<file path="src/rtl/connect4_turn_scheduler_if.sv">
// Command bus between the button/game-state side and the turn scheduler.
// The master drives the debounced button pulses and the FSM status.
// The slave (the scheduler) drives the command pulses and the turn timer.
interface connect4_turn_scheduler_if;
  logic       btn_left;
  logic       btn_right;
  logic       btn_accept;
  logic       btn_reset;
  logic [2:0] game_state;
  logic       win_flag;
  logic       move_left;
  logic       move_right;
  logic       move_made;
  logic       game_reset;
  logic [3:0] seconds;
  logic       auto_move;

  modport master (
    output btn_left, btn_right, btn_accept, btn_reset, game_state, win_flag,
    input  move_left, move_right, move_made, game_reset, seconds, auto_move
  );

  modport slave (
    input  btn_left, btn_right, btn_accept, btn_reset, game_state, win_flag,
    output move_left, move_right, move_made, game_reset, seconds, auto_move
  );
endinterface

</file>
<file path="src/rtl/connect4_turn_scheduler.sv">
// Single arbiter in front of connect4_fsm: merges button pulses, the per-turn
// timeout and the post-win auto-restart into at most one command per cycle.
// All commands are registered and appear one cycle after their cause.
// TICK_CYCLES must be at least 2; TURN_SECONDS must fit in 4 bits.
module connect4_turn_scheduler #(
  parameter int          TICK_CYCLES     = 25_000_000,
  parameter int          TURN_SECONDS    = 10,
  parameter int          WIN_HOLD_CYCLES = 12_500_000,
  parameter logic [2:0]  PLAY_STATE      = 3'b001
) (
  input  logic                         clk,
  input  logic                         rst_n,
  connect4_turn_scheduler_if.slave     bus
);

  localparam int TICK_W = $clog2(TICK_CYCLES);
  localparam int HOLD_W = $clog2(WIN_HOLD_CYCLES + 1);
  localparam logic [TICK_W-1:0] TICK_LAST = TICK_W'(TICK_CYCLES - 1);
  localparam logic [HOLD_W-1:0] HOLD_LAST = HOLD_W'(WIN_HOLD_CYCLES - 1);
  localparam logic [3:0]        SEC_MAX   = 4'(TURN_SECONDS);

  typedef enum logic [1:0] {
    IDLE     = 2'd0,
    PLAY     = 2'd1,
    WIN_HOLD = 2'd2
  } state_t;

  state_t              state_reg;
  logic [TICK_W-1:0]   tick_cnt_reg;
  logic [3:0]          seconds_reg;
  logic [HOLD_W-1:0]   hold_cnt_reg;
  logic [1:0]          lock_cnt_reg;
  logic                win_prev_reg;
  logic                move_left_reg;
  logic                move_right_reg;
  logic                move_made_reg;
  logic                game_reset_reg;
  logic                auto_move_reg;

  logic win_rise;
  logic locked;
  logic timeout;

  // Win edge, post-command settle window and turn expiry.
  assign win_rise = bus.win_flag & ~win_prev_reg;
  assign locked   = (lock_cnt_reg != 2'd0);
  assign timeout  = (state_reg == PLAY) && (seconds_reg == SEC_MAX) && !locked;

  // Scheduler FSM: timer, win hold and prioritised command issue.
  // Later non-blocking assignments deliberately override earlier ones so the
  // button/timeout section can clear the timer the case statement advanced.
  always_ff @(posedge clk) begin
    if (!rst_n) begin
      state_reg      <= IDLE;
      tick_cnt_reg   <= '0;
      seconds_reg    <= '0;
      hold_cnt_reg   <= '0;
      lock_cnt_reg   <= '0;
      win_prev_reg   <= 1'b0;
      move_left_reg  <= 1'b0;
      move_right_reg <= 1'b0;
      move_made_reg  <= 1'b0;
      game_reset_reg <= 1'b0;
      auto_move_reg  <= 1'b0;
    end else begin
      move_left_reg  <= 1'b0;
      move_right_reg <= 1'b0;
      move_made_reg  <= 1'b0;
      game_reset_reg <= 1'b0;
      auto_move_reg  <= 1'b0;
      win_prev_reg   <= bus.win_flag;
      if (locked) lock_cnt_reg <= lock_cnt_reg - 2'd1;

      if (bus.btn_reset && !locked) begin
        // Manual reset beats everything, including a pending win hold.
        game_reset_reg <= 1'b1;
        state_reg      <= IDLE;
        tick_cnt_reg   <= '0;
        seconds_reg    <= '0;
        hold_cnt_reg   <= '0;
        lock_cnt_reg   <= 2'd2;
      end else if (win_rise) begin
        // A fresh win drops any same-cycle button or timeout.
        state_reg    <= WIN_HOLD;
        hold_cnt_reg <= '0;
        tick_cnt_reg <= '0;
        seconds_reg  <= '0;
      end else begin
        case (state_reg)
          IDLE: begin
            tick_cnt_reg <= '0;
            seconds_reg  <= '0;
            if (bus.game_state == PLAY_STATE) state_reg <= PLAY;
          end
          PLAY: begin
            if (bus.game_state != PLAY_STATE) begin
              state_reg    <= IDLE;
              tick_cnt_reg <= '0;
              seconds_reg  <= '0;
            end else if (seconds_reg < SEC_MAX) begin
              if (tick_cnt_reg == TICK_LAST) begin
                tick_cnt_reg <= '0;
                seconds_reg  <= seconds_reg + 4'd1;
              end else begin
                tick_cnt_reg <= tick_cnt_reg + 1'b1;
              end
            end
          end
          WIN_HOLD: begin
            if (hold_cnt_reg == HOLD_LAST) begin
              game_reset_reg <= 1'b1;
              state_reg      <= IDLE;
              hold_cnt_reg   <= '0;
              lock_cnt_reg   <= 2'd2;
            end else begin
              hold_cnt_reg <= hold_cnt_reg + 1'b1;
            end
          end
          default: state_reg <= IDLE;
        endcase

        // Player buttons and the timeout; silent during a win or settle window.
        if (state_reg != WIN_HOLD && !locked) begin
          if (bus.btn_accept) begin
            move_made_reg <= 1'b1;
            tick_cnt_reg  <= '0;
            seconds_reg   <= '0;
            lock_cnt_reg  <= 2'd2;
          end else if (timeout) begin
            move_made_reg <= 1'b1;
            auto_move_reg <= 1'b1;
            tick_cnt_reg  <= '0;
            seconds_reg   <= '0;
            state_reg     <= IDLE;
            lock_cnt_reg  <= 2'd2;
          end else if (bus.btn_left ^ bus.btn_right) begin
            move_left_reg  <= bus.btn_left;
            move_right_reg <= bus.btn_right;
          end
        end
      end
    end
  end

  assign bus.move_left  = move_left_reg;
  assign bus.move_right = move_right_reg;
  assign bus.move_made  = move_made_reg;
  assign bus.game_reset = game_reset_reg;
  assign bus.auto_move  = auto_move_reg;
  assign bus.seconds    = seconds_reg;

endmodule

</file>
<file path="src/flat_wrapper.sv">
// flat-port wrapper written by rule: the top's interface ports become plain ports
module connect4_turn_scheduler_flat 
#(
  parameter int          TICK_CYCLES     = 25_000_000,
  parameter int          TURN_SECONDS    = 10,
  parameter int          WIN_HOLD_CYCLES = 12_500_000,
  parameter logic [2:0]  PLAY_STATE      = 3'b001
)
  (clk, rst_n, bus_btn_left, bus_btn_right, bus_btn_accept, bus_btn_reset, bus_game_state, bus_win_flag, bus_move_left, bus_move_right, bus_move_made, bus_game_reset, bus_seconds, bus_auto_move);
  connect4_turn_scheduler_if bus_i ();
  input  logic clk;
  input  logic rst_n;
  input wire logic [$bits(bus_i.btn_left)-1:0] bus_btn_left;
  input wire logic [$bits(bus_i.btn_right)-1:0] bus_btn_right;
  input wire logic [$bits(bus_i.btn_accept)-1:0] bus_btn_accept;
  input wire logic [$bits(bus_i.btn_reset)-1:0] bus_btn_reset;
  input wire logic [$bits(bus_i.game_state)-1:0] bus_game_state;
  input wire logic [$bits(bus_i.win_flag)-1:0] bus_win_flag;
  output wire logic [$bits(bus_i.move_left)-1:0] bus_move_left;
  output wire logic [$bits(bus_i.move_right)-1:0] bus_move_right;
  output wire logic [$bits(bus_i.move_made)-1:0] bus_move_made;
  output wire logic [$bits(bus_i.game_reset)-1:0] bus_game_reset;
  output wire logic [$bits(bus_i.seconds)-1:0] bus_seconds;
  output wire logic [$bits(bus_i.auto_move)-1:0] bus_auto_move;
  assign bus_i.btn_left = bus_btn_left;
  assign bus_i.btn_right = bus_btn_right;
  assign bus_i.btn_accept = bus_btn_accept;
  assign bus_i.btn_reset = bus_btn_reset;
  assign bus_i.game_state = bus_game_state;
  assign bus_i.win_flag = bus_win_flag;
  assign bus_move_left = bus_i.move_left;
  assign bus_move_right = bus_i.move_right;
  assign bus_move_made = bus_i.move_made;
  assign bus_game_reset = bus_i.game_reset;
  assign bus_seconds = bus_i.seconds;
  assign bus_auto_move = bus_i.auto_move;
  connect4_turn_scheduler #(.TICK_CYCLES(TICK_CYCLES), .TURN_SECONDS(TURN_SECONDS), .WIN_HOLD_CYCLES(WIN_HOLD_CYCLES), .PLAY_STATE(PLAY_STATE)) u_core (.clk(clk), .rst_n(rst_n), .bus(bus_i));
endmodule
</file>
<file path="config.mk">
export PLATFORM = asap7
export DESIGN_NAME = connect4_turn_scheduler_flat
export DESIGN_NICKNAME = d
export VERILOG_FILES = /design/src/rtl/connect4_turn_scheduler_if.sv /design/src/rtl/connect4_turn_scheduler.sv /design/src/flat_wrapper.sv
export SDC_FILE = /design/constraint.sdc
export NUM_CORES = 1
export LEC_CHECK = 0
export ABC_AREA = 1
export BUFFER_PORTS_ARGS = -buffer_cell BUFx2_ASAP7_75t_R
export CAP_MARGIN = 40
export CORE_MARGIN = 1.5
export CORE_UTILIZATION = 56
export CORNER = WC
export CTS_BUF_LIST = BUFx16f_ASAP7_75t_R
export CTS_CLUSTER_DIAMETER = 10
export CTS_CLUSTER_SIZE = 30
export DETAILED_ROUTE_END_ITERATION = 12
export PLACE_DENSITY = 0.9
export SLEW_MARGIN = 20
export SYNTH_ARGS = -nofsm -noshare
export SYNTH_HDL_FRONTEND = slang
export SYNTH_SLANG_ARGS = --single-unit
</file>
<file path="constraint.sdc">
# times in ps, capacitances in fF
create_clock -name clk -period 470 [get_ports clk]
set_clock_uncertainty 15 [all_clocks]
set_input_delay 47 -clock clk [delete_from_list [all_inputs] [get_ports clk]]
set_output_delay 47 -clock clk [all_outputs]
set_load 0.5 [all_outputs]
</file>
==> results_dict.tcl, run 1 <==
set metrics [dict create \
    route.m3.wl_um 503 \
    antenna_left 0 \
    start_util_pct 56.9 \
    die_h_um 13.1 \
    cts_tree "built" \
    dieWidth_um 13.1 \
    numCtsBuffers 9 \
    relSlewSlack_pct 63.6 \
    worst_pin_slew_ps 117 \
    peakVddDrop_uv 3180 \
    yosys_register_bits 63 \
    r2r_setup_slack_ps 12 \
    rsz0062_at_grt "no" \
    status "complete, no violations" \
    period_share_pct 97.4 \
    crit_required_ps 492 \
    first_iter_violations 86 \
    die_area_sq_um 172 \
    clockBufferDepth 2 \
    clkSlewWorstSetupHoldPaths_ps 14 \
    yosys_warnings 1 \
    slew_violations 0 \
    grt_pass1_wl_um 1670 \
    worstPathMaxFanout 23 \
    syn-cell-area_sq_um 57.4 \
    power_switching_uw 65.2 \
    final_layout_size_suffix_gt1_share_pct 23.1 \
    seqPwrFrac_pct 42.2 \
    setup_viol_count_final 0 \
    rr_worst_depth 9 \
    reg2reg_to "u_core.tick_cnt_reg[22]$_SDFF_PP0_" \
    p_per_area_nw_per_um2 4670 \
    power.leakage_uw 0.768 \
    max-cap-violations 0 \
    fp-row-count 37 \
    clockPowerShare_pct 52.5 \
    ys_async_sr_fraction_pct 0 \
    wl_m2_um 396 \
    fmax_mhz 2180 \
    grt_pass1_vias 3784 \
    synth.avg_cell_area_sq_um 0.120 \
    core_area_sq_um 101 \
    arrival_ps 480 \
    hold_class "input pin to register" \
    worstHoldStart "rst_n" \
    finalPower_uw 305 \
    synth_top_area_cell "DFFHQNx1" \
    diodes 0 \
    drc_errors 0 \
    grt_max_degree 24 \
    grt_overflow 0 \
    whs_endpoint "u_core.win_prev_reg$_SDFF_PN0_" \
    drt-pass1-iter-count 3 \
    synth_common_cells "82 x NOR2x1, 68 x INVx1, 63 x DFFHQNx1" \
    ys_types 28 \
    critical_path_class "register to register" \
    io_pins 19 \
    p_int_uw 239 \
    drt-total-wl_um 980 \
    portBuffers 18 \
    area.sequential_sq_um 18.4 \
    gp_congestion 0.545 \
    p_sw_share_pct 21.4 \
    hpwlAfterDp_um 755 \
    synth_top_cell_area_share_pct 32.0 \
    setup_tns_ps 0 \
    htreeDepth 3 \
    cts.sinks 63 \
    n_fill_cell 447 \
    crit_path_start_kind "register" \
    m4_length_um 62 \
    synth-seq-area-share_pct 32.0 \
    synth_ff_type "DFFHQNx1" \
    yosysMostFrequentCell "NOR2x1" \
    via_per_inst 6.47 \
    synthCells 479 \
    p_comb_share_pct 5.3 \
    cts_root_buf "BUFx16f" \
    multiInputGateArea_sq_um 35.1 \
    grt.total_usage_pct 7.17 \
    reg2reg_from "u_core.tick_cnt_reg[1]$_SDFF_PP0_" \
    largest_register_ffs 25 \
    syn_nets 489 \
    whs_path_depth 2 \
    nets 533 \
    period_minus_slack_ps 458 \
    clk-insertion-delay-late_ps 64 \
    endpoint_kind "register" \
    yosys-top-cells-area "DFFHQNx1 32%, NOR2x1 12%, NAND2x1 8.5%" \
    finalHoldViolCount 0 \
    vias 3889 \
    area_growth_pct 13.5 \
    crit_start "u_core.tick_cnt_reg[1]$_SDFF_PP0_" \
    wl_per_cell_um 1.63 \
]
what timing repair did:
item                                    CTS  global route
hold buffers                              2             0
setup buffers                             0             0
endpoints found under the setup margin    0             7
hold endpoints to repair                  2             0
resized for setup                         0             1
critical path: stages, from the launching register on:
cell	delay [ps]
DFFHQNx1	93
NOR2x1	40
NAND2x2	42
NOR2x2	34
NAND2x1	34
NOR2x1	30
AOI21x1	26
OAI21x1	21
BUFx6f	45
AOI21x1	32
cells in the final DEF (no fill, tap or decap), types with 11 or more instances in the layout:
| cell | n |
|---|---|
| NOR2x1 | 82 |
| INVx1 | 67 |
| DFFHQNx1 | 63 |
| NAND2x1 | 56 |
| AND3x1 | 40 |
| BUFx2 | 37 |
| AND2x2 | 26 |
| NAND3x1 | 19 |
| AOI21x1 | 14 |
| OAI21x1 | 14 |
| AND4x1 | 13 |
| NOR3x1 | 13 |
| AO21x1 | 12 |
| XOR2x2 | 12 |
| INVx2 | 11 |
final cells by class:
type | count | share of cell area [%]
Timing Repair Buffer | 38 | 4.36
Inverter | 75 | 5.30
Multi-Input combinational cell | 336 | 53.9
Clock inverter | 6 | 0.559
Clock buffer | 9 | 4.43
Tap cell | 74 | 3.31
Sequential cell | 63 | 28.2
metrics by stage:
| step | setup WS (ps) | instance area [sq um] | hold WS, ps | std cells | util (%) |
|---|---|---|---|---|---|
| 2_1_floorplan | 10.1 | 57.4 | 37.3 | 479 | - |
| 3_3_place_gp | 29.4 | 61.8 | 66.3 | 584 | 61.3 |
| 3_5_place_dp | 24.5 | 61.8 | 66.1 | 584 | 61.3 |
| 4_1_cts | 15.7 | 65.2 | 5.16 | 601 | 64.6 |
| 5_1_grt | 4.67 | 65.2 | 5.14 | 601 | 64.6 |
| 6_report | 12.2 | 65.2 | 6.61 | 601 | 64.6 |
power groups by stage:
| stage | combinational [uW] | sequential [uW] | clock [uW] |
|---|---|---|---|
| 2_1_floorplan | 12.0 | 131 | 0 |
| 3_3_place_gp | 15.6 | 132 | 0 |
| 3_5_place_dp | 15.8 | 132 | 0 |
| 4_1_cts | 16.1 | 129 | 161 |
| 5_1_grt | 16.8 | 129 | 166 |
| 6_report | 16.0 | 129 | 160 |
layer usage:
metal | vias to the layer above | share of wire, % | track usage (%)
M4 | 20 | 6.3 | 1.80
M3 | 162 | 51 | 15.1
M5 | 0 | 1.8 | 1.87
M7 | - | 0 | 0
M6 | 0 | 0 | 0
M2 | 2088 | 40 | 15.8
M1 | 1619 | - | -
worst max path at each step:
stage	to	slack (ps)	cells after the start
2_1_floorplan	u_core.tick_cnt_reg[22]$_SDFF_PP0_	10	9
3_3_place_gp	u_core.tick_cnt_reg[15]$_SDFF_PP0_	29	9
3_5_place_dp	u_core.tick_cnt_reg[15]$_SDFF_PP0_	25	9
4_1_cts	u_core.tick_cnt_reg[22]$_SDFF_PP0_	16	9
5_1_grt	u_core.tick_cnt_reg[15]$_SDFF_PP0_	5	9
6_report	u_core.tick_cnt_reg[22]$_SDFF_PP0_	12	9
cell families (layout without fill, tap and decap cells):
| group | count (synthesis) | count (layout) | synth area share (%) |
|---|---|---|---|
| AOI/OAI and AO/OA | 53 | 53 | 10.5 |
| and+or+nand+nor | 266 | 266 | 45.9 |
| buffers and inverters | 80 | 128 | 6.88 |
| xor gates and xnor gates | 17 | 17 | 4.75 |
| DFF | 63 | 63 | 32.0 |
(Power assumes the default switching activity.)
==> run 2: changes to the inputs <==
==> constraint.sdc (replaced) <==
# times in ps, capacitances in fF
create_clock -name clk -period 470 [get_ports clk]
set_clock_uncertainty 15 [all_clocks]
set_input_delay 94 -clock clk [delete_from_list [all_inputs] [get_ports clk]]
set_output_delay 94 -clock clk [all_outputs]
set_load 0.5 [all_outputs]
==> results_dict.tcl, run 2 (same netlist as run 1, synthesis figures left out) <==
set metrics [dict create \
    finalPower_uw 304 \
    worstPathMaxFanout 23 \
    fin_ws_ps 14.2 \
    n_fill_cell 448 \
    max-cap-violations 0 \
    cts_root_buf "BUFx16f" \
    cp_slowest_stage_delay_ps 92 \
    setup_tns_ps 0 \
    slowest_stage "DFFHQNx1" \
    wl_per_cell_um 1.63 \
    grt_max_degree 24 \
    crit_required_ps 492 \
    cp_num_buf_inv 1 \
    peakVddDrop_uv 3180 \
    wl_m2_um 397 \
    start_util_pct 56.9 \
    io_pins 19 \
    grt_overflow 0 \
    cp_cell_sequence "NOR2x1 > NAND2x2 > NOR2x2 > NAND2x1 > NOR2x1 > AOI21x1 > OAI21x1 > BUFx6f > AOI21x1" \
    p_per_area_nw_per_um2 4680 \
    crit_family "simple AND/OR/NAND/NOR gates" \
    core_area_sq_um 101 \
    pre_cts_slack_ps 24.5 \
    drc_errors 0 \
    mostFrequentLayoutCells "82 x NOR2x1, 67 x INVx1, 63 x DFFHQNx1, 56 x NAND2x1, 40 x AND3x1" \
    cts_resized 0 \
    grt_pass1_vias 3772 \
    portBuffers 18 \
    first_iter_violations 90 \
    dieWidth_um 13.1 \
    use_m2_pct 15.8 \
    finalHoldViolCount 0 \
    top_usage_layer "M2" \
    clockPowerShare_pct 52.5 \
    period_share_pct 97.0 \
    seqPwrFrac_pct 42.3 \
    p_comb_share_pct 5.2 \
    power.leakage_uw 0.766 \
    hpwlAfterDp_um 755 \
    grt_pass1_wl_um 1670 \
    diodes 0 \
    p_int_uw 238 \
    mostFrequentLayoutCell "NOR2x1" \
    grt.total_usage_pct 7.16 \
    m4_length_um 63 \
    die_h_um 13.1 \
    critical_path_class "register to register" \
    htreeDepth 3 \
    slew_violations 0 \
    clk-insertion-delay-late_ps 64 \
    p_sw_share_pct 21.4 \
    clockBufferDepth 2 \
    hold_class "input pin to register" \
    worst_pin_slew_ps 116 \
    cts.sinks 63 \
    power_switching_uw 65.1 \
    ctsHoldBuffers 0 \
    numCtsBuffers 9 \
    m3_usage_pct 15.0 \
    fin_util_pct 64.5 \
    endpoint_kind "register" \
    clkSlewWorstSetupHoldPaths_ps 14 \
    drt-total-wl_um 977 \
    status "complete, no violations" \
    crit_path_start_kind "register" \
    r2r_setup_slack_ps 14 \
    period_minus_slack_ps 456 \
    final_layout_size_suffix_gt1_share_pct 22.9 \
    via_per_inst 6.46 \
    grt_use_m4_pct 1.80 \
    setup_viol_count_final 0 \
    nets 531 \
    cts_tree "built" \
    gp_congestion 0.545 \
    relSlewSlack_pct 63.6 \
    route.m3.wl_um 499 \
    area_growth_pct 13.2 \
    drt-pass1-iter-count 3 \
    cts_setup_buffers 0 \
    largest_register_ffs 25 \
    antenna_left 0 \
    die_area_sq_um 172 \
    fp-row-count 37 \
    vias 3872 \
    final_cells 599 \
    dpl.cell_count 584 \
    rsz0062_at_grt "no" \
    fmax_mhz 2190 \
    arrival_ps 478 \
]
==> run 2: cell types whose count changed in the layout (fill, tap and decap cells not counted), sizes merged <==
cell	delta
BUF	-2
==> run 2: layout make-up <==
cell class                      instances  area (sq um)  area share, %
Clock buffer                            9          2.89           4.44
Clock inverter                          6         0.365          0.560
Inverter                               75          3.46           5.31
Multi-Input combinational cell        336          35.1           54.0
Sequential cell                        63          18.4           28.2
Tap cell                               74          2.16           3.32
Timing Repair Buffer                   36          2.70           4.15
==> run 2: per-layer routing <==
metal,vias to the layer above,part of all wire (%)
M1,1615,-
M2,2071,41
M3,166,51
M4,20,6.4
M5,0,1.7
M6,0,0
M7,-,0
==> run 2: final timing paths <==
path | startpoint | endpoint | cells after the start
worst max register to register | u_core.tick_cnt_reg[1]$_SDFF_PP0_ | u_core.tick_cnt_reg[22]$_SDFF_PP0_ | 9
worst max-delay path | u_core.tick_cnt_reg[1]$_SDFF_PP0_ | u_core.tick_cnt_reg[22]$_SDFF_PP0_ | 9
worst min-delay path | bus_btn_left | u_core.bus.move_left$_SDFF_PP0_ | 2
worst min register to register | u_core.hold_cnt_reg[12]$_SDFFE_PP0P_ | u_core.hold_cnt_reg[12]$_SDFFE_PP0P_ | 1
==> run 2: power groups by stage <==
stage	sequential [uW]	clock (uW)	combinational, uW
finish	129	160	15.8
global route	129	166	16.5
CTS	129	161	15.9
detailed placement	132	0	15.8
global placement	132	0	15.6
floorplan	131	0	12.0
==> run 2: per-stage QoR <==
| stage | instance area (sq um) | hold WS [ps] |
|---|---|---|
| after global placement | 61.8 | 71.9 |
| final | 65.1 | 45.3 |
| after CTS | 65.0 | 43.6 |
| after floorplan | 57.4 | 69.3 |
| after global routing | 65.1 | 42.2 |
| after detailed placement | 61.8 | 72.1 |
==> run 3: changes to the inputs <==
CORE_ASPECT_RATIO = 0.75   (was not set)
==> results_dict.tcl, run 3 (same netlist as run 1, synthesis figures left out) <==
set metrics [dict create \
    status "complete, no violations" \
    htreeDepth 3 \
    slew_violations 0 \
    grt_pass1_wl_um 1760 \
    critical_path_class "register to register" \
    setup_tns_ps 0 \
    setup_viol_count_final 0 \
    diodes 0 \
    worstPathMaxFanout 13 \
    portBuffers 18 \
    r2r_setup_slack_ps 22 \
    grt_overflow 0 \
    relSlewSlack_pct 60.0 \
    die_area_sq_um 173 \
    numCtsBuffers 9 \
    worst_pin_slew_ps 128 \
    rsz0062_at_grt "no" \
    ctsHoldBuffers 0 \
    area_growth_pct 13.7 \
    hpwlAfterDp_um 812 \
    drt-pass1-iter-count 4 \
    cts_root_buf "BUFx16f" \
    cts_setup_buffers 0 \
    crit_path_start_kind "register" \
    power.leakage_uw 0.776 \
    io_pins 19 \
    first_iter_violations 51 \
    arrival_ps 474 \
    clockBufferDepth 2 \
    whs_endpoint "u_core.bus.move_left$_SDFF_PP0_" \
    reg2reg_to "u_core.tick_cnt_reg[23]$_SDFF_PP0_" \
    dieWidth_um 14.7 \
    cts_tree "built" \
    wl_per_cell_um 1.79 \
    mostFrequentLayoutCells "82 x NOR2x1, 71 x INVx1, 63 x DFFHQNx1, 56 x NAND2x1, 40 x AND3x1" \
    nets 535 \
    p_per_area_nw_per_um2 4860 \
    clk-insertion-delay-late_ps 66 \
    largest_register_ffs 25 \
    worstHoldStart "bus_btn_left" \
    fin_ws_ps 22.1 \
    endpoint_kind "register" \
    final_cells 594 \
    gp_congestion 0.573 \
    core_area_sq_um 101 \
    grt.total_usage_pct 7.97 \
    start_util_pct 57.0 \
    whs_path_depth 2 \
    final_layout_size_suffix_gt1_share_pct 22.8 \
    grt_pass1_vias 3738 \
    antenna_left 0 \
    via_per_inst 6.82 \
    rr_worst_depth 9 \
    peakVddDrop_uv 1830 \
    drc_errors 0 \
    max-cap-violations 0 \
    fmax_mhz 2230 \
    mostFrequentLayoutCell "NOR2x1" \
    pre_cts_slack_ps 22.9 \
    grt_max_degree 14 \
    dpl.cell_count 578 \
    cts_resized 0 \
    reg2reg_from "u_core.tick_cnt_reg[4]$_SDFF_PP0_" \
    hold_class "input pin to register" \
    vias 4051 \
    period_minus_slack_ps 448 \
    drt-total-wl_um 1070 \
    clkSlewWorstSetupHoldPaths_ps 14 \
    period_share_pct 95.3 \
    finalHoldViolCount 0 \
    crit_required_ps 496 \
    fp-row-count 32 \
    cts.sinks 63 \
    die_h_um 11.8 \
]
-- run 3: worst max path at each step --
stage,startpoint,to,cells past startpoint
after floorplan,u_core.tick_cnt_reg[0]$_SDFF_PP0_,u_core.tick_cnt_reg[22]$_SDFF_PP0_,9
after detailed placement,u_core.tick_cnt_reg[4]$_SDFF_PP0_,u_core.tick_cnt_reg[3]$_SDFF_PP0_,9
after global routing,u_core.tick_cnt_reg[4]$_SDFF_PP0_,u_core.tick_cnt_reg[6]$_SDFF_PP0_,9
after CTS,u_core.tick_cnt_reg[4]$_SDFF_PP0_,u_core.tick_cnt_reg[3]$_SDFF_PP0_,9
after global placement,u_core.tick_cnt_reg[4]$_SDFF_PP0_,u_core.tick_cnt_reg[15]$_SDFF_PP0_,9
final,u_core.tick_cnt_reg[4]$_SDFF_PP0_,u_core.tick_cnt_reg[23]$_SDFF_PP0_,9
-- run 3: layout make-up --
| type | count | area [sq um] |
|---|---|---|
| Multi-Input combinational cell | 336 | 35.1 |
| Fill cell | 471 | 35.5 |
| Timing Repair Buffer | 40 | 2.96 |
| Clock buffer | 10 | 3.21 |
| Tap cell | 64 | 1.87 |
| Sequential cell | 63 | 18.4 |
| Clock inverter | 6 | 0.321 |
| Inverter | 75 | 3.44 |
-- run 3: where the power goes --
part | total, uW | switching (uW) | internal [uW]
Clock | 173 | 56.7 | 116
Combinational | 16.2 | 9.66 | 6.03
Sequential | 129 | 0.786 | 128
-- run 3: stage by stage --
stage / util (%) / power (uW) / hold slack, ps / instance area, sq um
final: 64.8 / 318 / 44.9 / 65.3
after global routing: 64.8 / 325 / 41.3 / 65.3
after CTS: 64.8 / 318 / 44.2 / 65.3
after detailed placement: 61.3 / 148 / 72.6 / 61.8
after global placement: 61.3 / 147 / 72.4 / 61.8
after floorplan: - / 143 / 69.3 / 57.4
-- run 3: routing by layer --
layer / GRT usage (%) / wire, um / vias up
M1: - / - / 1624
M2: 19.7 / 452 / 2167
M3: 14.4 / 469 / 240
M4: 3.12 / 130 / 20
M5: 1.74 / 13 / 0
M6: 0 / 0 / 0
M7: 0 / 0 / -
-- run 3: critical path: stages (launching register included) --
cell      delay, ps
DFFHQNx1         91
NOR2x1           34
INVx1            42
NOR2x2           40
NAND2x1          34
NOR2x1           29
AOI21x1          26
OAI21x1          23
BUFx5            57
NOR3x1           25
